The PDK used here is ASAP7 with modified .lib files: the timing, capacitance and power values were changed, while the .lef, .gds and wire RC files are unchanged. All results below are for the modified .lib, and differ from what the original PDK gives.

==> src/rtl/velocity_cell_stream_ctrl.sv <==
// Streams one cell's velocity words (ids 1..N) out of a single-port RAM and merges
// motion-update write-backs onto the same port. Optional range check: VELOCITY_STREAM_WB_CHECK_EN.
module velocity_cell_stream_ctrl #(
    parameter int DATA_WIDTH     = 96,
    parameter int PARTICLE_NUM   = 220,
    parameter int ADDR_WIDTH     = 8,
    parameter int MEM_RD_LATENCY = 2
) (
    input  logic                  clk,
    input  logic                  rst,
    input  logic                  start,
    output logic                  busy,
    output logic                  done,
    output logic [ADDR_WIDTH-1:0] particle_num,
    output logic [ADDR_WIDTH-1:0] mem_address,
    output logic [DATA_WIDTH-1:0] mem_data,
    output logic                  mem_rden,
    output logic                  mem_wren,
    input  logic [DATA_WIDTH-1:0] mem_q,
    output logic                  out_valid,
    input  logic                  out_ready,
    output logic [ADDR_WIDTH-1:0] out_particle_id,
    output logic [DATA_WIDTH-1:0] out_velocity,
    input  logic                  wb_valid,
    output logic                  wb_ready,
    input  logic [ADDR_WIDTH-1:0] wb_particle_id,
    input  logic [DATA_WIDTH-1:0] wb_velocity,
    output logic                  wb_err
);
    localparam int FIFO_DEPTH = MEM_RD_LATENCY + 1;
    localparam int CW = $clog2(2 * FIFO_DEPTH + 1);
    localparam int PW = (FIFO_DEPTH > 1) ? $clog2(FIFO_DEPTH) : 1;
    localparam logic [ADDR_WIDTH-1:0] MAX_CNT = ADDR_WIDTH'(PARTICLE_NUM - 1);

    typedef enum logic [2:0] {S_IDLE, S_RD_CNT, S_WAIT_CNT, S_STREAM, S_DRAIN, S_DONE} state_t;

    state_t                r_state;
    logic [ADDR_WIDTH-1:0] r_particle_num;
    logic [ADDR_WIDTH-1:0] r_rd_addr;
    logic [3:0]            r_wait;
    logic                  r_busy;
    logic                  r_done;
    logic                  r_wb_last;
    logic                  r_pipe_v    [MEM_RD_LATENCY];
    logic [ADDR_WIDTH-1:0] r_pipe_addr [MEM_RD_LATENCY];
    logic [ADDR_WIDTH-1:0] r_fifo_id   [FIFO_DEPTH];
    logic [DATA_WIDTH-1:0] r_fifo_vel  [FIFO_DEPTH];
    logic [PW-1:0]         r_wr_ptr;
    logic [PW-1:0]         r_rd_ptr;
    logic [CW-1:0]         r_fifo_cnt;

    logic [CW-1:0]         w_inflight;
    logic [CW-1:0]         w_credit;
    logic                  w_pop;
    logic                  w_push;
    logic                  w_hazard;
    logic                  w_read_want;
    logic                  w_issue;
    logic                  w_wb_accept;
    logic                  w_wb_bad;
    logic                  w_drained;
    logic [ADDR_WIDTH-1:0] w_cnt_clamp;

    function automatic logic [PW-1:0] ptr_inc(input logic [PW-1:0] p);
        return (p == PW'(FIFO_DEPTH - 1)) ? '0 : p + PW'(1);
    endfunction

    assign out_valid       = (r_fifo_cnt != '0);
    assign out_particle_id = r_fifo_id[r_rd_ptr];
    assign out_velocity    = r_fifo_vel[r_rd_ptr];
    assign busy            = r_busy;
    assign done            = r_done;
    assign particle_num    = r_particle_num;
    assign w_pop           = out_valid && out_ready;
    assign w_push          = r_pipe_v[MEM_RD_LATENCY-1];
    assign w_cnt_clamp     = (mem_q[ADDR_WIDTH-1:0] > MAX_CNT) ? MAX_CNT : mem_q[ADDR_WIDTH-1:0];

    always_comb begin
        w_inflight = '0;
        w_hazard   = (r_state == S_WAIT_CNT) && (wb_particle_id == '0);
        for (int i = 0; i < MEM_RD_LATENCY; i++) begin
            w_inflight = w_inflight + CW'(r_pipe_v[i]);
            if (r_pipe_v[i] && (r_pipe_addr[i] == wb_particle_id))
                w_hazard = 1'b1;
        end
        // A slot freed by this cycle's pop is reusable: keeps 1 item/cycle with depth LAT+1.
        w_credit    = r_fifo_cnt + w_inflight - CW'(w_pop);
        w_read_want = (r_state == S_STREAM) && (w_credit < CW'(FIFO_DEPTH));
        // Write wins a collision, but the read gets the following cycle so it only slips once.
        wb_ready    = (r_state inside {S_IDLE, S_WAIT_CNT, S_STREAM, S_DRAIN}) && !w_hazard
                      && !(r_wb_last && w_read_want);
        w_wb_accept = wb_valid && wb_ready;
        w_issue     = w_read_want && !w_wb_accept;
        mem_wren    = w_wb_accept && !w_wb_bad;
        mem_rden    = (r_state == S_RD_CNT) || w_issue;
        mem_address = '0;
        if (w_wb_accept)
            mem_address = wb_particle_id;
        else if (w_issue)
            mem_address = r_rd_addr;
        mem_data    = mem_wren ? wb_velocity : '0;
        w_drained   = (w_inflight == '0) &&
                      ((r_fifo_cnt == '0) || ((r_fifo_cnt == CW'(1)) && w_pop));
    end

    // state      | meaning
    // S_IDLE     | waiting for start
    // S_RD_CNT   | read of address 0 (particle count) issued
    // S_WAIT_CNT | waiting for the count to return, then latch it
    // S_STREAM   | issuing reads 1..N under FIFO credit
    // S_DRAIN    | all reads issued, emptying pipeline and FIFO
    // S_DONE     | one-cycle done pulse
    always_ff @(posedge clk or posedge rst) begin
        if (rst) begin
            r_state        <= S_IDLE;
            r_particle_num <= '0;
            r_rd_addr      <= '0;
            r_wait         <= '0;
            r_busy         <= 1'b0;
            r_done         <= 1'b0;
        end else begin
            r_done <= 1'b0;
            case (r_state)
                S_IDLE: if (start) begin
                    r_state <= S_RD_CNT;
                    r_busy  <= 1'b1;
                end
                S_RD_CNT: begin
                    r_state <= S_WAIT_CNT;
                    r_wait  <= 4'(MEM_RD_LATENCY - 1);
                end
                S_WAIT_CNT: begin
                    if (r_wait == '0) begin
                        r_particle_num <= w_cnt_clamp;
                        r_rd_addr      <= ADDR_WIDTH'(1);
                        if (w_cnt_clamp == '0) begin
                            r_state <= S_DONE;
                            r_done  <= 1'b1;
                        end else begin
                            r_state <= S_STREAM;
                        end
                    end else begin
                        r_wait <= r_wait - 4'd1;
                    end
                end
                S_STREAM: if (w_issue) begin
                    r_rd_addr <= r_rd_addr + ADDR_WIDTH'(1);
                    if (r_rd_addr == r_particle_num)
                        r_state <= S_DRAIN;
                end
                S_DRAIN: if (w_drained) begin
                    r_state <= S_DONE;
                    r_done  <= 1'b1;
                end
                S_DONE: begin
                    r_state <= S_IDLE;
                    r_busy  <= 1'b0;
                end
                default: r_state <= S_IDLE;
            endcase
        end
    end

    always_ff @(posedge clk or posedge rst) begin
        if (rst) begin
            for (int i = 0; i < MEM_RD_LATENCY; i++) begin
                r_pipe_v[i]    <= 1'b0;
                r_pipe_addr[i] <= '0;
            end
            for (int i = 0; i < FIFO_DEPTH; i++) begin
                r_fifo_id[i]  <= '0;
                r_fifo_vel[i] <= '0;
            end
            r_wr_ptr   <= '0;
            r_rd_ptr   <= '0;
            r_fifo_cnt <= '0;
            r_wb_last  <= 1'b0;
        end else begin
            r_wb_last      <= w_wb_accept;
            r_pipe_v[0]    <= w_issue;
            r_pipe_addr[0] <= r_rd_addr;
            for (int i = 1; i < MEM_RD_LATENCY; i++) begin
                r_pipe_v[i]    <= r_pipe_v[i-1];
                r_pipe_addr[i] <= r_pipe_addr[i-1];
            end
            if (w_push) begin
                r_fifo_id[r_wr_ptr]  <= r_pipe_addr[MEM_RD_LATENCY-1];
                r_fifo_vel[r_wr_ptr] <= mem_q;
                r_wr_ptr             <= ptr_inc(r_wr_ptr);
            end
            if (w_pop)
                r_rd_ptr <= ptr_inc(r_rd_ptr);
            r_fifo_cnt <= r_fifo_cnt + CW'(w_push) - CW'(w_pop);
        end
    end

`ifdef VELOCITY_STREAM_WB_CHECK_EN
    logic r_wb_err;
    assign w_wb_bad = (wb_particle_id == '0) || (wb_particle_id > r_particle_num);
    assign wb_err   = r_wb_err;
    always_ff @(posedge clk or posedge rst) begin
        if (rst)
            r_wb_err <= 1'b0;
        else if (w_wb_accept && w_wb_bad)
            r_wb_err <= 1'b1;
    end
`else
    assign w_wb_bad = 1'b0;
    assign wb_err   = 1'b0;
`endif

endmodule

==> config.mk <==
export PLATFORM = asap7
export DESIGN_NAME = velocity_cell_stream_ctrl
export DESIGN_NICKNAME = d
export VERILOG_FILES = /design/src/rtl/velocity_cell_stream_ctrl.sv
export SDC_FILE = /design/constraint.sdc
export NUM_CORES = 1
export LEC_CHECK = 0
export BUFFER_PORTS_ARGS = -buffer_cell BUFx2_ASAP7_75t_R
export CORE_UTILIZATION = 60
export CORNER = TC
export DETAILED_ROUTE_END_ITERATION = 10
export PLACE_DENSITY = 0.86
export SYNTH_ARGS = -nofsm -noshare
export SYNTH_HDL_FRONTEND = slang
export SYNTH_SLANG_ARGS = --single-unit
export TC_NLDM_LIB_FILES = /design/modified/asap7sc7p5t_AO_RVT_TT_nldm_211120.lib /design/modified/asap7sc7p5t_INVBUF_RVT_TT_nldm_220122.lib /design/modified/asap7sc7p5t_OA_RVT_TT_nldm_211120.lib /design/modified/asap7sc7p5t_SIMPLE_RVT_TT_nldm_211120.lib /design/modified/asap7sc7p5t_SEQ_RVT_TT_nldm_220123.lib
==> constraint.sdc <==
# times in ps, capacitances in fF
create_clock -name clk -period 1250 [get_ports clk]
set_clock_uncertainty 5 [all_clocks]
set_input_delay 250 -clock clk [delete_from_list [all_inputs] [get_ports clk]]
set_output_delay 250 -clock clk [all_outputs]
set_load 10 [all_outputs]
==> asap7_excerpts/config.mk <==
# Excerpt of asap7/config.mk
# A value set with ?= is a default, which the design's own settings replace.
export DONT_USE_CELLS          = *x1p*_ASAP7* *xp*_ASAP7*
export DONT_USE_CELLS          += SDF* ICG*
export IO_PLACER_H             ?= M4
export IO_PLACER_V             ?= M5
export PLACE_DENSITY ?= 0.60
export MIN_ROUTING_LAYER       ?= M2
export MIN_CLK_ROUTING_LAYER   ?= M4
export MAX_ROUTING_LAYER       ?= M7
==> asap7_excerpts/tech.lef <==
# Excerpt of asap7/lef/asap7_tech_1x_201209.lef
LAYER M1
  TYPE ROUTING ;
  DIRECTION VERTICAL ;
  PITCH 0.036 ;
  WIDTH 0.018 ;
END M1
LAYER M2
  TYPE ROUTING ;
  DIRECTION HORIZONTAL ;
  WIDTH 0.018 ;
  PITCH 0.045 0.036 ;
END M2
LAYER M3
  TYPE ROUTING ;
  DIRECTION VERTICAL ;
  PITCH 0.036 ;
  WIDTH 0.018 ;
END M3
LAYER M4
  TYPE ROUTING ;
  DIRECTION HORIZONTAL ;
  PITCH 0.048 ;
  WIDTH 0.024 ;
END M4
LAYER M5
  TYPE ROUTING ;
  DIRECTION VERTICAL ;
  PITCH 0.048 ;
  WIDTH 0.024 ;
END M5
LAYER M6
  TYPE ROUTING ;
  DIRECTION HORIZONTAL ;
  PITCH 0.064 ;
  WIDTH 0.032 ;
END M6
LAYER M7
  TYPE ROUTING ;
  DIRECTION VERTICAL ;
  PITCH 0.064 ;
  WIDTH 0.032 ;
  TYPE ROUTING ;
  DIRECTION VERTICAL ;
END M7
# Excerpt of asap7/lef/asap7sc7p5t_28_R_1x_220121a.lef
SITE asap7sc7p5t
  CLASS CORE ;
  SIZE 0.054 BY 0.270 ;
END asap7sc7p5t
==> asap7_excerpts/setRC.tcl <==
# Excerpt of asap7/setRC.tcl
# kohm/um and fF/um, for estimates until the routed wires are extracted.
set_layer_rc -layer M2 -resistance 4.62311E-02 -capacitance 1.84542E-01
set_layer_rc -layer M3 -resistance 3.63251E-02 -capacitance 1.53955E-01
set_layer_rc -layer M4 -resistance 2.03083E-02 -capacitance 1.89434E-01
set_layer_rc -layer M5 -resistance 1.93005E-02 -capacitance 1.71593E-01
set_layer_rc -layer M6 -resistance 1.18619E-02 -capacitance 1.76146E-01
set_layer_rc -layer M7 -resistance 1.25311E-02 -capacitance 1.47030E-01
set_wire_rc -signal -resistance 3.23151E-02 -capacitance 1.73323E-01
set_wire_rc -clock -resistance 5.13971E-02 -capacitance 1.44549E-01
==> asap7_excerpts/modified/cells.lib <==
/* modified .lib: these are not the original PDK's values */
/* Excerpt of the modified library that the flow read. Cells: for some kinds of gate, the type with
   the most total area after synthesis of the first run. Some cells of the worst setup path after
   layout of the first run are included. Delay tables are given for some arcs of that path, cut to
   the rows and columns near its slews and loads. The other tables are samples, cut to their first
   index points. Units and nominal conditions, the same in each file, are given once. Everything
   else is left out. */
/* /design/modified/asap7sc7p5t_AO_RVT_TT_nldm_211120.lib (modified) */
library (asap7sc7p5t_AO_RVT_TT_nldm_211120) {
  delay_model : table_lookup;
  capacitive_load_unit (1,ff);
  leakage_power_unit : "1pW";
  time_unit : "1ps";
  voltage_unit : "1V";
  input_threshold_pct_fall : 50;
  input_threshold_pct_rise : 50;
  nom_voltage : 0.7;
  output_threshold_pct_fall : 50;
  output_threshold_pct_rise : 50;
  slew_lower_threshold_pct_fall : 10;
  slew_lower_threshold_pct_rise : 10;
  slew_upper_threshold_pct_fall : 90;
  slew_upper_threshold_pct_rise : 90;
  lu_table_template (delay_template_7x7_x1) {
    variable_1 : input_net_transition;
    variable_2 : total_output_net_capacitance;
  }
  cell (AO21x1_ASAP7_75t_R) {
    area : 0.08748;
    pin (Y) {
      direction : output;
      function : "(A1 * A2) + (B)";
      timing () {
        related_pin : "A1";
        timing_sense : positive_unate;
        timing_type : combinational;
        cell_fall (delay_template_7x7_x1) {
          index_1 ("10, 20");
          index_2 ("1.44, 2.88, 5.76");
          values ( \
            "19.8524, 24.1728, 32.1046", \
            "22.5149, 26.8379, 34.7837" \
          );
        }
      }
    }
    pin (A1) {
      direction : input;
      capacitance : 0.394778;
    }
    pin (A2) {
      direction : input;
      capacitance : 0.404714;
    }
    pin (B) {
      direction : input;
      capacitance : 0.405223;
    }
  }
  cell (AO32x1_ASAP7_75t_R) {
    area : 0.11664;
    leakage_power () {
      value : 53.5266;
    }
    pin (Y) {
      direction : output;
      function : "(A1 * A2 * A3) + (B1 * B2)";
    }
    pin (A1) {
      direction : input;
      capacitance : 0.356703;
    }
    pin (A2) {
      direction : input;
      capacitance : 0.295979;
    }
    pin (A3) {
      direction : input;
      capacitance : 0.330382;
    }
    pin (B1) {
      direction : input;
      capacitance : 0.314566;
    }
    pin (B2) {
      direction : input;
      capacitance : 0.284804;
    }
  }
}
/* /design/modified/asap7sc7p5t_INVBUF_RVT_TT_nldm_220122.lib (modified) */
library (asap7sc7p5t_INVBUF_RVT_TT_nldm_211120) {
  lu_table_template (delay_template_7x7_x1) {
    variable_1 : input_net_transition;
    variable_2 : total_output_net_capacitance;
  }
  cell (BUFx2_ASAP7_75t_R) {
    area : 0.0729;
    leakage_power () {
      value : 68.213;
    }
    pin (Y) {
      direction : output;
      function : "A";
      timing () {
        related_pin : "A";
        timing_sense : positive_unate;
        timing_type : combinational;
        cell_rise (delay_template_7x7_x1) {
          index_1 ("5, 10, 20");
          index_2 ("5.76, 11.52");
          values ( \
            "18.579, 26.6825", \
            "19.8666, 27.9219", \
            "22.0746, 30.1279" \
          );
        }
      }
    }
    pin (A) {
      direction : input;
      capacitance : 0.523593;
    }
  }
  cell (INVx1_ASAP7_75t_R) {
    area : 0.04374;
    leakage_power () {
      value : 29.6721;
    }
    pin (Y) {
      direction : output;
      function : "!A";
      timing () {
        related_pin : "A";
        timing_sense : negative_unate;
        timing_type : combinational;
        cell_rise (delay_template_7x7_x1) {
          index_1 ("5, 10, 20");
          index_2 ("0.72, 1.44");
          values ( \
            "4.3515, 6.19999", \
            "5.4806, 7.31802", \
            "7.30372, 9.61922" \
          );
        }
      }
    }
    pin (A) {
      direction : input;
      capacitance : 0.613729;
    }
  }
}
/* /design/modified/asap7sc7p5t_OA_RVT_TT_nldm_211120.lib (modified) */
library (asap7sc7p5t_OA_RVT_TT_nldm_211120) {
  lu_table_template (delay_template_7x7_x1) {
    variable_1 : input_net_transition;
    variable_2 : total_output_net_capacitance;
  }
  power_lut_template (power_template_7x7_x1) {
    variable_1 : input_transition_time;
    variable_2 : total_output_net_capacitance;
  }
  cell (OA211x2_ASAP7_75t_R) {
    area : 0.11664;
    pin (Y) {
      direction : output;
      function : "(A1 * B * C) + (A2 * B * C)";
      timing () {
        related_pin : "A2";
        timing_sense : positive_unate;
        timing_type : combinational;
        cell_rise (delay_template_7x7_x1) {
          index_1 ("20, 40, 80");
          index_2 ("46.08, 92.16");
          values ( \
            "82.9736, 144.84", \
            "86.7184, 148.591", \
            "92.4195, 154.304" \
          );
        }
      }
    }
    pin (A1) {
      direction : input;
      capacitance : 0.375831;
    }
    pin (A2) {
      direction : input;
      capacitance : 0.398019;
    }
    pin (B) {
      direction : input;
      capacitance : 0.303235;
    }
    pin (C) {
      direction : input;
      capacitance : 0.31143;
    }
  }
  cell (OA21x2_ASAP7_75t_R) {
    area : 0.10206;
    leakage_power () {
      value : 170.709;
    }
    pin (Y) {
      direction : output;
      function : "(A1 * B) + (A2 * B)";
      internal_power () {
        related_pin : "B";
        when : "(!A1 * A2)";
        rise_power (power_template_7x7_x1) {
          index_1 ("5, 10");
          index_2 ("1.44, 2.88, 5.76");
          values ( \
            "0.139022, 0.14574, 0.152556", \
            "0.136058, 0.142574, 0.149564" \
          );
        }
      }
    }
    pin (A1) {
      direction : input;
      capacitance : 0.427107;
    }
    pin (A2) {
      direction : input;
      capacitance : 0.450366;
    }
    pin (B) {
      direction : input;
      capacitance : 0.440944;
    }
  }
}
/* /design/modified/asap7sc7p5t_SIMPLE_RVT_TT_nldm_211120.lib (modified) */
library (asap7sc7p5t_SIMPLE_RVT_TT_nldm_211120) {
  lu_table_template (delay_template_7x7_x1) {
    variable_1 : input_net_transition;
    variable_2 : total_output_net_capacitance;
  }
  power_lut_template (power_template_7x7_x1) {
    variable_1 : input_transition_time;
    variable_2 : total_output_net_capacitance;
  }
  cell (AND2x2_ASAP7_75t_R) {
    area : 0.08748;
    leakage_power () {
      value : 86.8759;
    }
    pin (Y) {
      direction : output;
      function : "(A * B)";
      timing () {
        related_pin : "B";
        timing_sense : positive_unate;
        timing_type : combinational;
        cell_rise (delay_template_7x7_x1) {
          index_1 ("160, 320");
          index_2 ("1.44, 2.88, 5.76");
          values ( \
            "34.9328, 37.9827, 43.0152", \
            "43.3112, 46.7862, 52.0669" \
          );
        }
      }
    }
    pin (A) {
      direction : input;
      capacitance : 0.328662;
    }
    pin (B) {
      direction : input;
      capacitance : 0.357899;
    }
  }
  cell (MAJx2_ASAP7_75t_R) {
    area : 0.13122;
    leakage_power () {
      value : 98.3205;
    }
    pin (Y) {
      direction : output;
      function : "(A * B) + (A * C) + (B * C)";
      timing () {
        related_pin : "A";
        timing_sense : positive_unate;
        timing_type : combinational;
        cell_rise (delay_template_7x7_x1) {
          index_1 ("5, 10");
          index_2 ("1.44, 2.88");
          values ( \
            "15.0465, 17.7164", \
            "16.0707, 18.7354" \
          );
        }
      }
    }
    pin (A) {
      direction : input;
      capacitance : 0.603594;
    }
    pin (B) {
      direction : input;
      capacitance : 1.13899;
    }
    pin (C) {
      direction : input;
      capacitance : 0.9686;
    }
  }
  cell (NAND2x1_ASAP7_75t_R) {
    area : 0.08748;
    leakage_power () {
      value : 62.9525;
    }
    pin (Y) {
      direction : output;
      function : "(!A) + (!B)";
      internal_power () {
        related_pin : "B";
        rise_power (power_template_7x7_x1) {
          index_1 ("5, 10");
          index_2 ("0.72, 1.44, 2.88");
          values ( \
            "0.174506, 0.181447, 0.18707", \
            "0.16764, 0.173079, 0.17937" \
          );
        }
      }
    }
    pin (A) {
      direction : input;
      capacitance : 0.792146;
    }
    pin (B) {
      direction : input;
      capacitance : 0.792265;
    }
  }
  cell (NAND3x1_ASAP7_75t_R) {
    area : 0.16038;
    pin (Y) {
      direction : output;
      function : "(!A) + (!B) + (!C)";
      timing () {
        related_pin : "C";
        timing_sense : negative_unate;
        timing_type : combinational;
        cell_rise (delay_template_7x7_x1) {
          index_1 ("5, 10, 20");
          index_2 ("2.88, 5.76, 11.52");
          values ( \
            "19.5155, 29.2547, 48.5284", \
            "20.9988, 30.7407, 50.0147", \
            "24.049, 33.845, 53.0647" \
          );
        }
      }
    }
    pin (A) {
      direction : input;
      capacitance : 1.03486;
    }
    pin (B) {
      direction : input;
      capacitance : 1.00826;
    }
    pin (C) {
      direction : input;
      capacitance : 0.9664;
    }
  }
  cell (NOR2x1_ASAP7_75t_R) {
    area : 0.08748;
    leakage_power () {
      value : 39.3901;
    }
    pin (Y) {
      direction : output;
      function : "(!A * !B)";
      timing () {
        related_pin : "B";
        timing_sense : negative_unate;
        timing_type : combinational;
        cell_fall (delay_template_7x7_x1) {
          index_1 ("20, 40");
          index_2 ("1.44, 2.88, 5.76");
          values ( \
            "15.2791, 20.463, 30.178", \
            "20.1616, 26.9904, 37.4856" \
          );
        }
      }
    }
    pin (A) {
      direction : input;
      capacitance : 0.710966;
    }
    pin (B) {
      direction : input;
      capacitance : 0.722198;
    }
  }
  cell (OR2x2_ASAP7_75t_R) {
    area : 0.08748;
    leakage_power () {
      value : 88.6097;
    }
    pin (Y) {
      direction : output;
      function : "(A) + (B)";
    }
    pin (A) {
      direction : input;
      capacitance : 0.476314;
    }
    pin (B) {
      direction : input;
      capacitance : 0.489518;
    }
  }
  cell (OR4x1_ASAP7_75t_R) {
    area : 0.10206;
    pin (Y) {
      direction : output;
      function : "(A) + (B) + (C) + (D)";
      timing () {
        related_pin : "A";
        timing_sense : positive_unate;
        timing_type : combinational;
        cell_fall (delay_template_7x7_x1) {
          index_1 ("20, 40");
          index_2 ("0.72, 1.44");
          values ( \
            "29.9922, 33.4998", \
            "34.9222, 38.405" \
          );
        }
      }
    }
    pin (A) {
      direction : input;
      capacitance : 0.560404;
    }
    pin (B) {
      direction : input;
      capacitance : 0.518744;
    }
    pin (C) {
      direction : input;
      capacitance : 0.51491;
    }
    pin (D) {
      direction : input;
      capacitance : 0.533198;
    }
  }
  cell (TIEHIx1_ASAP7_75t_R) {
    area : 0.04374;
    leakage_power () {
      value : 0.719003;
    }
    pin (H) {
      direction : output;
      function : "1";
    }
  }
  cell (XNOR2x2_ASAP7_75t_R) {
    area : 0.16038;
    leakage_power () {
      value : 193.96;
    }
    pin (Y) {
      direction : output;
      function : "(A * B) + (!A * !B)";
      timing () {
        related_pin : "A";
        timing_sense : positive_unate;
        timing_type : combinational;
        when : "B";
        cell_rise (delay_template_7x7_x1) {
          index_1 ("5, 10");
          index_2 ("1.44, 2.88, 5.76");
          values ( \
            "23.4613, 27.4207, 34.2203", \
            "24.6983, 28.6572, 35.4582" \
          );
        }
      }
    }
    pin (A) {
      direction : input;
      capacitance : 0.778124;
    }
    pin (B) {
      direction : input;
      capacitance : 0.752278;
    }
  }
}
/* /design/modified/asap7sc7p5t_SEQ_RVT_TT_nldm_220123.lib (modified) */
library (asap7sc7p5t_SEQ_RVT_TT_nldm_220123) {
  lu_table_template (delay_template_7x7) {
    variable_1 : input_net_transition;
    variable_2 : total_output_net_capacitance;
  }
  power_lut_template (passive_power_template_7x1) {
    variable_1 : input_transition_time;
  }
  cell (DFFASRHQNx1_ASAP7_75t_R) {
    area : 0.37908;
    leakage_power () {
      value : 251.043;
    }
    pin (QN) {
      direction : output;
      function : "IQN";
      timing () {
        related_pin : "CLK";
        timing_sense : non_unate;
        timing_type : rising_edge;
        cell_rise (delay_template_7x7) {
          index_1 ("5, 10");
          index_2 ("0.72, 1.44, 2.88");
          values ( \
            "42.5674, 46.8723, 53.9513", \
            "43.9989, 48.3023, 55.3862" \
          );
        }
      }
    }
    pin (CLK) {
      direction : input;
      capacitance : 0.333287;
      internal_power () {
        when : "(!D * !RESETN * !SETN * !QN)";
        rise_power (passive_power_template_7x1) {
          index_1 ("5, 10");
          values ( \
            "0.250993, 0.248262" \
          );
        }
      }
    }
    pin (D) {
      direction : input;
      capacitance : 0.404409;
    }
    pin (RESETN) {
      direction : input;
      capacitance : 0.532649;
    }
    pin (SETN) {
      direction : input;
      capacitance : 0.777204;
    }
    ff (IQN,IQNN) {
      clear : "!SETN";
      clocked_on : "CLK";
      next_state : "!D";
      preset : "!RESETN";
    }
  }
}
The following results are with the modified .lib, not the original.
# Yosys cells after proc, flatten, opt, wreduce, memory -nomap -nowiden
# Index checks and enable logic that the tools add are counted.
[totals] output_inout_bits=223 regBits=363 in_bits=205 elab_cells=125
[op_classes] n_addsub=9 bitwise_logic=2 muxes=38 n_lt_le_gt_ge=5 eq_ne=17 n_reduce_logical=34
[op_table] cell="two-way mux 96 bit" n=4
[op_table] cell="bitwise mux 288 bit" n=1
[op_table] cell="binary-select mux 96 bit (select 2 bit)" n=1
[op_table] cell="demux 96 bit (select 2 bit)" n=1
[op_table] cell="two-way mux 8 bit" n=8
[op_table] cell="bitwise mux 24 bit" n=1
[op_table] cell="== test 8 bit" n=3
[op_table] cell="two-way mux 3 bit" n=6
[op_table] cell="binary-select mux 8 bit (select 2 bit)" n=1
[op_table] cell="demux 8 bit (select 2 bit)" n=1
[op_table] cell="logical NOT 8 bit" n=2
[op_table] cell="case mux 8 bit (2 select lines)" n=1
[op_table] cell="case mux 3 bit (5 select lines)" n=1
[op_table] cell="logical AND 1 bit" n=13
[op_table] cell="logical NOT 3 bit" n=3
[op_table] cell="adder 8 x 1 -> 8 bit (second input constant)" n=1
[op_table] cell="> comparator 8 bit (second input constant)" n=1
[op_table] cell="!= test 2 bit (second input constant)" n=4
[op_table] cell="case mux 4 bit (2 select lines)" n=1
[op_table] cell="== test 3 x 1 -> 1 bit (second input constant)" n=2
[op_table] cell="== test 3 x 2 -> 1 bit (second input constant)" n=2
[op_table] cell="== test 3 bit (second input constant)" n=2
[op_table] cell="greater-or-equal comparator 3 bit (second input constant)" n=2
[op_table] cell="two-way mux 1 bit" n=6
[op_table] cell="23 further kinds" n=37

# Depth between registers and ports, before layout
# Gate-level depths: netlist of the first run.
[depth] depth_word=13 ltp_mapped=10 depth_no_buf=6

# Worst setup path after synthesis of the first run
# No wires, ideal clock.
[synth_timing] path_type="in2out" start="input out_ready" end="output mem_address[7]" required_time_ps=995.0 slack_ps=542.2 n_path_buf=3 path_stages=9 arrival_time_ps=452.8 cell_sequence="BUFx2 -> AND2x2 -> OR4x1 -> AO21x1 -> NAND3x1 -> OA21x2 -> BUFx2 -> AO32x1 -> BUFx2"
[synth_via] elab_chain_cells=12
[synth_lines] element="start: declaration" line="21" source="input logic out_ready,"
[synth_lines] element="logical AND 1 bit (*)" line="74" source="assign w_pop = out_valid && out_ready;"
[synth_lines] element="subtractor 3 x 1 -> 3 bit (*)" line="87" source="w_credit = r_fifo_cnt + w_inflight - CW'(w_pop);"
[synth_lines] element="less-than comparator 3 x 2 -> 1 bit (*)" line="88" source="w_read_want = (r_state == S_STREAM) && (w_credit < CW'(FIFO_DEPTH));"
[synth_lines] element="logical AND 1 bit (*)" line="88"
[synth_lines] element="logical AND 1 bit (*)" line="91" source="&& !(r_wb_last && w_read_want);"
[synth_lines] element="logical NOT 1 bit (*)" line="91"
[synth_lines] element="logical AND 1 bit (*)" line="91"
[synth_lines] element="net wb_ready" line="25" source="output logic wb_ready,"
[synth_lines] element="logical AND 1 bit (*)" line="92" source="w_wb_accept = wb_valid && wb_ready;"
[synth_lines] element="logical NOT 1 bit" line="93" source="w_issue = w_read_want && !w_wb_accept;"
[synth_lines] element="logical AND 1 bit" line="93"
[synth_lines] element="two-way mux 8 bit" line="99" source="else if (w_issue)"
[synth_lines] element="two-way mux 8 bit (*)" line="97" source="if (w_wb_accept)"
[synth_lines] element="end: declaration" line="15" source="output logic [ADDR_WIDTH-1:0] mem_address,"
# Mark *: on every way through the listed nets, which the timed path passes. The rest lies on a longest branch.

# Worst setup path in the final report of the first run
[layout_timing] start="input out_ready" end="output mem_data[39]"
[layout_via] elab_chain_cells=9
[layout_lines] element="logical AND 1 bit" line="74"
[layout_lines] element="subtractor 3 x 1 -> 3 bit" line="87"
[layout_lines] element="less-than comparator 3 x 2 -> 1 bit" line="88"
[layout_lines] element="logical AND 1 bit" line="88"
[layout_lines] element="logical AND 1 bit" line="91"
[layout_lines] element="logical NOT 1 bit" line="91"
[layout_lines] element="logical AND 1 bit" line="91"
[layout_lines] element="logical AND 1 bit" line="92"
[layout_lines] element="two-way mux 96 bit" line="101" source="mem_data = mem_wren ? wb_velocity : '0;"
[layout_lines] element="end: declaration" line="16" source="output logic [DATA_WIDTH-1:0] mem_data,"
# Every way passes these cells.

# Cells and area after synthesis of the first run, for the excerpt's cell types
[synth_cell_usage] cell_type="DFFASRHQNx1" n=363 area_um2=137.606
[synth_cell_usage] cell_type="NAND2x1" n=395 area_um2=34.555
[synth_cell_usage] cell_type="OA21x2" n=298 area_um2=30.414
[synth_cell_usage] cell_type="BUFx2" n=252 area_um2=18.371
[synth_cell_usage] cell_type="AO32x1" n=106 area_um2=12.364
[synth_cell_usage] cell_type="AND2x2" n=110 area_um2=9.623
[synth_cell_usage] cell_type="OR2x2" n=100 area_um2=8.748
[synth_cell_usage] cell_type="INVx1" n=139 area_um2=6.080
[synth_cell_usage] cell_type="XNOR2x2" n=17 area_um2=2.726
[synth_cell_usage] cell_type="AO21x1" n=28 area_um2=2.449
[synth_cell_usage] cell_type="NOR2x1" n=12 area_um2=1.050
[synth_cell_usage] cell_type="OR4x1" n=10 area_um2=1.021
[synth_cell_usage] cell_type="OA211x2" n=7 area_um2=0.816
[synth_cell_usage] cell_type="NAND3x1" n=2 area_um2=0.321
[synth_cell_usage] cell_type="MAJx2" n=1 area_um2=0.131
[synth_cell_usage] cell_type="TIEHIx1" n=1 area_um2=0.044
[synth_cell_usage] cell_type="other types (20)" n=154 area_um2=19.158
[synth_cell_usage] cell_type="all cells" n=1995 area_um2=285.476

# Slew, load and delay along the final worst setup path of the first run
# Extracted parasitics: loads include the wires, and delays are computed at the effective capacitance, not at the whole load.
[layout_launch] path_type="in2out" port_arrival_ps=250.0
[layout_arcs] cell_type="BUFx2" pins="A -> Y" edges="rise -> rise" wire_delay_in_ps=0.1 input_transition_ps=0.4 fanout=10 load_cap_fF=6.81 arc_delay_ps=18.2
[layout_arcs] cell_type="NOR2x1" pins="B -> Y" edges="rise -> fall" wire_delay_in_ps=1.2 input_transition_ps=25.1 fanout=5 load_cap_fF=3.09 arc_delay_ps=22.8
[layout_arcs] cell_type="OR4x1" pins="A -> Y" edges="fall -> fall" wire_delay_in_ps=0.2 input_transition_ps=37.5 fanout=1 load_cap_fF=0.49 arc_delay_ps=33.2
[layout_arcs] cell_type="AO21x1" pins="A1 -> Y" edges="fall -> fall" wire_delay_in_ps=0.0 input_transition_ps=10.6 fanout=3 load_cap_fF=2.12 arc_delay_ps=21.9
[layout_arcs] cell_type="NAND3x1" pins="C -> Y" edges="fall -> rise" wire_delay_in_ps=0.4 input_transition_ps=16.1 fanout=6 load_cap_fF=3.67 arc_delay_ps=25.4
[layout_arcs] cell_type="OA211x2" pins="A2 -> Y" edges="rise -> rise" wire_delay_in_ps=0.6 input_transition_ps=37.9 fanout=98 load_cap_fF=55.01 arc_delay_ps=83.1
[layout_arcs] cell_type="AND2x2" pins="B -> Y" edges="rise -> rise" wire_delay_in_ps=34.6 input_transition_ps=211.1 fanout=1 load_cap_fF=0.78 arc_delay_ps=36.1
[layout_arcs] cell_type="BUFx2" pins="A -> Y" edges="rise -> rise" wire_delay_in_ps=0.1 input_transition_ps=11.7 fanout=1 load_cap_fF=10.57 arc_delay_ps=26.1
[layout_path_end] arrival_time_ps=555.4 required_time_ps=995.0 slack_ps=439.6

The following results are with the modified .lib, not the original.
==> results of run 1 <==
==> worst max-delay path, stage by stage <==
cell and delay (ps):
BUFx2 18, NOR2x1 23, OR4x1 33, AO21x1 22
NAND3x1 25, OA211x2 83, AND2x2 36, BUFx2 26
==> metal layers <==
metal / track usage / wire (µm)
M5: 0.0364 / 276
M6: 0 / 1
M3: 0.279 / 3250
M2: 0.313 / 2090
M4: 0.0523 / 1010
M7: 0 / 0
==> cells in the final DEF, fill, tap and decap left out, drive strengths merged, types with 7 or more instances in the layout <==
| master | Yosys | routed |
|---|---|---|
| AND2 | 140 | 140 |
| AND3 | 18 | 18 |
| AO21 | 28 | 28 |
| AO32 | 106 | 106 |
| AOI21 | 26 | 26 |
| BUF | 258 | 469 |
| DFFASRHQN | 363 | 363 |
| INV | 139 | 141 |
| NAND2 | 395 | 395 |
| NOR2 | 12 | 12 |
| OA21 | 298 | 298 |
| OA211 | 7 | 7 |
| OAI21 | 11 | 11 |
| OR2 | 100 | 100 |
| OR3 | 25 | 25 |
| OR4 | 10 | 10 |
| TIEHI | 1 | 363 |
| XNOR2 | 17 | 17 |
| XOR2 | 10 | 10 |
==> cells by family (layout without fill, tap and decap cells) <==
kind of cell,count (synthesis),after routing,synth area share
buffers and inverters,397,611,0.0895
other,2,364,0.000306
adders and majority gates,1,1,0.000460
DFF,363,363,0.482
AOI/OAI and AO/OA,495,495,0.187
and+or+nand+nor,710,710,0.225
xor gates and xnor gates,27,27,0.0152
==> state kept, by name, indices dropped and copies added, names as in the netlist <==
name	flops
r_fifo_cnt	3
r_rd_addr	8
r_fifo_id	24
particle_num	8
r_wr_ptr	2
r_wb_last	1
r_wait	4
w_push	1
r_pipe_v	1
r_pipe_addr	16
r_state	3
r_fifo_vel	288
r_rd_ptr	2
done	1
busy	1
==> worst max-delay path by stage <==
stage	start	to	slack [ps]	cells after the start
3_3_place_gp	out_ready	mem_data[44]	472	8
2_1_floorplan	rst	busy	542	1
5_1_grt	out_ready	mem_data[39]	445	8
4_1_cts	out_ready	mem_data[39]	460	8
3_5_place_dp	out_ready	mem_data[39]	461	8
6_report	out_ready	mem_data[39]	440	8
==> power breakdown <==
group          total, mW  internal [mW]  switching [mW]
clock              0.187         0.0882          0.0990
combinational       1.19          0.409           0.779
sequential         0.673          0.566           0.107
total               2.05           1.06           0.985
==> per-stage QoR <==
step / cell area (µm²) / setup slack, ps / instances / util / hold WS, ps
6_report: 327 / 440 / 2731 / 0.696 / 35.3
5_1_grt: 327 / 445 / 2731 / 0.696 / 37.4
4_1_cts: 327 / 460 / 2730 / 0.695 / 35.9
3_5_place_dp: 319 / 461 / 2697 / 0.679 / 36.8
3_3_place_gp: 319 / 472 / 2697 / 0.679 / 35.8
2_1_floorplan: 301 / 542 / 2357 / - / 34.9
==> cell type report <==
type | count | area (µm²)
Clock inverter | 3 | 0.583
Clock buffer | 30 | 7.03
Tap cell | 160 | 4.67
Sequential cell | 363 | 138
Inverter | 139 | 6.14
Tie cell | 364 | 15.9
Fill cell | 2306 | 143
Timing Repair Buffer | 439 | 32.8
Multi-Input combinational cell | 1233 | 122
==> results.cfg, run 1 <==
[finish]
nets = 2764
drive_above_1_share = 0.410
antenna_cells = 0
area_growth_pct = 14.5

[sta]
fin_setup_tns_ps = 0
setup_viol = 0
fmax_mhz = 1230
worst_pin_slew_ps = 319
hold_viol = 0
min_period_ps = 810
slew_viol_final = 0
rsz0062_at_grt = false
slew_headroom = 0.00288
timing.final.crit_share = 0.648

[floorplanning]
core_um2 = 470
die_width_um = 23.8
rows = 80
die_y_um = 23.8
pin_count = 428
die_area_um2 = 567
start_util = 0.607

[placed_design]
port_buffers = 426
place_hpwl_um = 4360
gp_congestion = 0.755

[grt]
grt_use_total = 0.138
grt_pass1_wl_um = 10200
grt_max_degree = 219
grt_pass1_vias = 19000
overflow = 0

[logic_synthesis]
ys_top_cells_by_area = DFFASRHQNx1, NAND2x1, OA21x2, BUFx2, AO32x1
synthArstFlopShare = 1.00
synth-seq-area-share = 0.482
syn_area_per_cell_um2 = 0.143
ys_warn_count = 1
syn-cell-area_um2 = 285
synthFlopType = DFFASRHQNx1
ys_ff_latch = 363
yosysMostFrequentCell = NAND2x1
yosysTopAreaCell = DFFASRHQNx1
syn_inst = 1995
netlist.area_leader.share = 0.482
synth_common_cells = NAND2x1, DFFASRHQNx1, OA21x2, BUFx2, INVx1
yosysUniqueCellTypes = 36

[cts]
cts-buffers-inserted = 19
cts_max_level = 1
cts_root_buffer = BUFx8
cts_num_sinks = 363
cts.path.max_buffers = 3
clock_latency_ps = 63
cts_hold_buf = 0
cts.repair.resized = 0
cts_tree = built
clkSlewWorstSetupHoldPaths_ps = 17
cts_setup_buffers = 0

[power]
ir_drop_v = 0.00390
leakage_nw = 160
p_per_area_nw_per_um2 = 6270
p_total_mw = 2.05

[setup_path]
worst-path-max-fanout = 98
worst-r2r-cell-count = 4
end_kind = primary output
arrival_ps = 555
r2r_start = w_push
crit_type = in2out
required_ps = 995
start_kind = primary input
r2r_slack_ps = 860
reg2reg_to = r_fifo_vel[147]

[route]
antenna_left = 0
wl_um = 6630
drtPass1Iterations = 4
vias = 20300
vias_per_cell = 7.43
first_iter_violations = 507
detail_route.wl_per_cell_um = 2.43
drc = 0

[worst_hold_path]
worstHoldPathType = reg2reg
min_to = r_pipe_addr[1]
min_from = r_pipe_addr[9]
min_path_cells = 1

[status]
outcome = finished, final reports clean

[run]
drv_cap = 0
Power figures use the tool's default switching activity.
==> run 2: changes to the inputs <==
--- a/config.mk
+++ b/config.mk
@@ -6,10 +6,10 @@
 export NUM_CORES = 1
 export LEC_CHECK = 0
 export BUFFER_PORTS_ARGS = -buffer_cell BUFx2_ASAP7_75t_R
-export CORE_UTILIZATION = 60
+export CORE_UTILIZATION = 51
 export CORNER = TC
 export DETAILED_ROUTE_END_ITERATION = 10
-export PLACE_DENSITY = 0.86
+export PLACE_DENSITY = 0.78
 export SYNTH_ARGS = -nofsm -noshare
 export SYNTH_HDL_FRONTEND = slang
 export SYNTH_SLANG_ARGS = --single-unit
==> constraint.sdc (replaced) <==
# times in ps, capacitances in fF
create_clock -name clk -period 680 [get_ports clk]
set_clock_uncertainty 5 [all_clocks]
set_input_delay 136 -clock clk [delete_from_list [all_inputs] [get_ports clk]]
set_output_delay 136 -clock clk [all_outputs]
set_load 10 [all_outputs]
The following results are with the modified .lib, not the original.
==> run 2 against run 1 <==
Non-clock buffer count increased by 3. Global-route usage is 1.9 points lower. Critical path depth did not move. Core utilization decreased by 11 points. Setup slack lost 320 ps. Clock power up 74%. Die area up 16%. Sequential share of layout area about the same.
==> results.cfg, run 2 (synthesis gave the netlist of run 1 again) <==
[sta]
worst_pin_slew_ps = 319
rsz0062_at_grt = false
timing.final.crit_share = 0.827
hold_viol = 0
slew_viol_final = 0
min_period_ps = 563
slew_headroom = 0.00441
setup_viol = 0
fin_setup_tns_ps = 0
fmax_mhz = 1780

[power]
power.switching_mw = 1.80
ir_drop_v = 0.00455
p_per_area_nw_per_um2 = 11500
seqPwrFrac = 0.330
p_comb_frac = 0.583
p_int_mw = 1.94
leakage_nw = 160
switching_share = 0.482
pwr-share-clk = 0.087

[floorplanning]
pin_count = 428
core_um2 = 554
start_util = 0.515
die_width_um = 25.7
rows = 87
die_area_um2 = 658
die_y_um = 25.7

[setup_path]
cpPeakStageDelay_ps = 88
critPathTopFamily = simple AND/OR/NAND/NOR gates
start_kind = flop
worst-path-max-fanout = 54
arrival_ps = 422
critPathBufInv = 2
required_ps = 539
path_cells = NOR2x1, OR4x1, AO21x1, NAND3x1, OA211x2, BUFx6f, AND2x2, BUFx2
reg2reg_to = r_fifo_vel[65]
crit_slowest_cell = DFFASRHQNx1
worst-r2r-cell-count = 4
r2r_slack_ps = 323
end_kind = primary output
crit_type = reg2out
r2r_start = w_push

[grt]
overflow = 0
grt_pass1_wl_um = 10300
grt_pass1_vias = 18900
grt_use_total = 0.119
grt_max_degree = 172

[cts]
cts_setup_buffers = 0
cts_root_buffer = BUFx8
cts-buffers-inserted = 19
cts.path.max_buffers = 3
cts_max_level = 1
cts_hold_buf = 0
cts.repair.resized = 0
cts_tree = built
clock_latency_ps = 59
clkSlewWorstSetupHoldPaths_ps = 13
cts_num_sinks = 363

[route]
first_iter_violations = 507
antenna_left = 0
wl_um = 6720
detail_route.wl_per_cell_um = 2.45
drc = 0
vias_per_cell = 7.36
drtPass1Iterations = 4
vias = 20200

[finish]
top_register = r_fifo_vel
instances_no_fill = 2746
area_growth_pct = 14.4
final_common_cell = BUFx2
nets = 2767
final_util = 0.589
antenna_cells = 0
final_cell_mix = BUFx2, NAND2x1, DFFASRHQNx1, TIEHIx1, OA21x2
largestRegisters = r_fifo_vel (288), r_fifo_id (24), r_pipe_addr (16)
largest_reg_flops = 288
drive_above_1_share = 0.410

[worst_hold_path]
min_path_cells = 1
min_from = r_pipe_addr[9]
worstHoldPathType = reg2reg
min_to = r_pipe_addr[1]

[placed_design]
gp_congestion = 0.760
port_buffers = 426
place_hpwl_um = 4440
dp.cells = 2715

[run]
drv_cap = 0

[status]
outcome = finished, final reports clean
run 2: final cells by class:
type,instances,area (µm²)
Clock buffer,27,6.50
Clock inverter,4,0.292
Fill cell,2717,228
Inverter,139,6.14
Multi-Input combinational cell,1233,122
Sequential cell,363,138
Tap cell,174,5.07
Tie cell,364,15.9
Timing Repair Buffer,442,32.9
run 2: power groups by stage:
stage               registers (mW)  clock network (mW)  logic, mW
CTS                           1.24               0.328       2.19
finish                        1.24               0.326       2.18
floorplan                     1.21                   0       1.99
global placement              1.24                   0       2.16
detailed placement            1.25                   0       2.17
global route                  1.25               0.347       2.27
run 2: through the flow:
stage | hold WS (ps) | power (mW) | cell area, µm² | setup slack (ps)
finish | 32.8 | 3.75 | 327 | 117
detailed placement | 37.2 | 3.42 | 320 | 138
CTS | 34.4 | 3.75 | 327 | 125
global route | 34.9 | 3.87 | 327 | 106
floorplan | 34.9 | 3.20 | 301 | 86.0
global placement | 36.5 | 3.40 | 320 | 144
run 2: worst max-delay path by stage:
stage                      startpoint            to  slack (ps)  depth (start not counted)
finish                         w_push  mem_data[95]         117                          8
detailed placement          out_ready  mem_data[95]         138                          9
global route                   w_push   mem_data[4]         106                          8
floorplan                         rst          busy          86                          1
CTS                            w_push  mem_data[95]         125                          8
global placement    wb_particle_id[6]  mem_data[95]         144                          9
run 2: routing by layer:
metal	up-vias	wire (µm)	GRT usage
M1	7189	-	-
M2	11200	2220	0.271
M3	1615	3300	0.240
M4	222	890	0.0393
M5	4	303	0.0359
M6	0	0	0
M7	-	0	0
==> run 3: changes to the inputs <==
==> constraint.sdc (replaced) <==
# times in ps, capacitances in fF
create_clock -name clk -period 460 [get_ports clk]
set_clock_uncertainty 5 [all_clocks]
set_input_delay 92 -clock clk [delete_from_list [all_inputs] [get_ports clk]]
set_output_delay 92 -clock clk [all_outputs]
set_load 10 [all_outputs]
The following results are with the modified .lib, not the original.
==> run 3 against run 2 <==
The flow now finishes with violations (negative setup slack). Wire length is 2.1% lower. Global-route usage is 0.26 points lower. Sequential power is 46% higher. Combinational power is 49% higher. Clock-buffer cell count is 3 higher. Largest cell class unchanged. Clock power is 59% higher.
==> results.cfg, run 3 (synthesis gave the netlist of run 1 again) <==
[sta]
timing.final.crit_share = 1.00
min_period_ps = 461
fmax_mhz = 2170
setup_viol = 8
postLayoutSetupSlackWorst_ps = -0.550
slew_headroom = 0.193
slew_viol_final = 0
hold_viol = 0
worst_pin_slew_ps = 258
rsz0062_at_grt = false

[status]
outcome = finished with violations
violations = negative setup slack

[route]
m2_length_um = 2200
wl_m3_um = 3230
vias_per_cell = 7.35
drtPass1Iterations = 4
drc = 0
first_iter_violations = 500
wl_um = 6570
detail_route.wl_per_cell_um = 2.38
wl_m4_um = 888
antenna_left = 0
vias = 20300
top_layer = M5

[finish]
final_cell_mix = BUFx2, NAND2x1, DFFASRHQNx1, TIEHIx1, OA21x2
top_register = r_fifo_vel
instances_no_fill = 2761
final_util = 0.594
antenna_cells = 0
largestRegisters = r_fifo_vel (288), r_fifo_id (24), r_pipe_addr (16)
largest_reg_flops = 288
final_area_um2 = 329
drive_above_1_share = 0.413
nets = 2781
final_common_cell = BUFx2
fillCellCount = 2689
area_growth_pct = 15.3

[floorplanning]
core_um2 = 554
die_area_um2 = 658
start_util = 0.515
pin_count = 428
die_width_um = 25.7
die_y_um = 25.7
rows = 87

[grt]
grt_pass1_vias = 18900
grt_max_degree = 119
overflow = 0
grt_pass1_wl_um = 10200
grt_use_total = 0.116

[cts]
cts_num_sinks = 363
cts_root_buffer = BUFx8
cts-buffers-inserted = 20
clock_latency_ps = 61
cts_max_level = 1
cts.path.max_buffers = 3
cts_hold_buf = 0
clkSlewWorstSetupHoldPaths_ps = 11
cts_tree = built

[run]
drv_cap = 0

[setup_path]
start_kind = flop
end_kind = primary output
arrival_ps = 364
worst-path-max-fanout = 98
worst-r2r-cell-count = 5
required_ps = 363
crit_type = reg2out

[placed_design]
place_hpwl_um = 4430
dp.cells = 2726
place_worst_setup_slack_ps = 35.1
gp_congestion = 0.732
placed_cell_area_um2 = 321
port_buffers = 426

[worst_hold_path]
min_path_cells = 1
worstHoldPathType = reg2reg

[power]
ir_drop_v = 0.00548
p_total_mw = 5.58
leakage_nw = 162
p_per_area_nw_per_um2 = 17000
[run 3: changes by cell type in the layout (fill, tap and decap cells not counted)]
cell          previous run  this run
CKINVDCx6p67             0         1
BUFx5                    1         5
INVx3                    4         2
BUFx8                    3         4
BUFx10                   1         3
BUFx6f                   7         8
BUFx2                  430       427
BUFx3                    9        18
BUFx16f                 16        18
[run 3: routing by layer]
metal	track usage	vias up
M1	-	7218
M2	0.264	11200
M3	0.237	1674
M4	0.0401	218
M5	0.0303	0
M6	0	0
M7	0	-
[run 3: critical path, stage by stage (launching register included)]
cell and delay (ps):
DFFASRHQNx1 58, XNOR2x2 43, OR4x1 32, OA33x2 29, AND3x1 15, OA211x2 24
BUFx8 25, AND2x4 28, BUFx2 24
[run 3: metrics by stage]
stage | setup TNS (ps) | hold WS, ps
2_1_floorplan | 0 | 34.9
3_3_place_gp | 0 | 35.7
3_5_place_dp | 0 | 35.8
4_1_cts | 0 | 35.8
5_1_grt | 0 | 36.5
6_report | -2.20 | 35.5
[run 3: timing repair]
| item | in CTS | in global routing |
|---|---|---|
| setup buffers | 0 | 2 |
| gates resized for setup | 0 | 1 |
| setup endpoints to repair | 0 | 96 |
[run 3: layout make-up]
type / count / area [µm²] / area share
timing repair buffer: 455 / 34.4 / 0.104
tap: 174 / 5.07 / 0.0154
clock buffer: 30 / 7.39 / 0.0225
tie: 364 / 15.9 / 0.0484
inverter: 139 / 6.14 / 0.0186
multi-input combinational: 1233 / 122 / 0.371
sequential: 363 / 138 / 0.418
clock inverter: 3 / 0.496 / 0.00151
[run 3: path summary, 6_finish.rpt]
kind,startpoint,end,slack [ps]
max,r_pipe_addr[6],mem_data[78],-0.6
min,r_pipe_addr[9],r_pipe_addr[1],35
max reg2reg,w_push,r_fifo_vel[252],156
min reg2reg,r_pipe_addr[9],r_pipe_addr[1],35
max in group asynchronous,rst,r_fifo_vel[264],283
min in group asynchronous,rst,r_fifo_vel[27],41
[run 3: report_power, final]
part	internal [mW]	switching, mW
combinational	1.12	2.13
clock	0.253	0.265
sequential	1.54	0.276
total	2.91	2.67
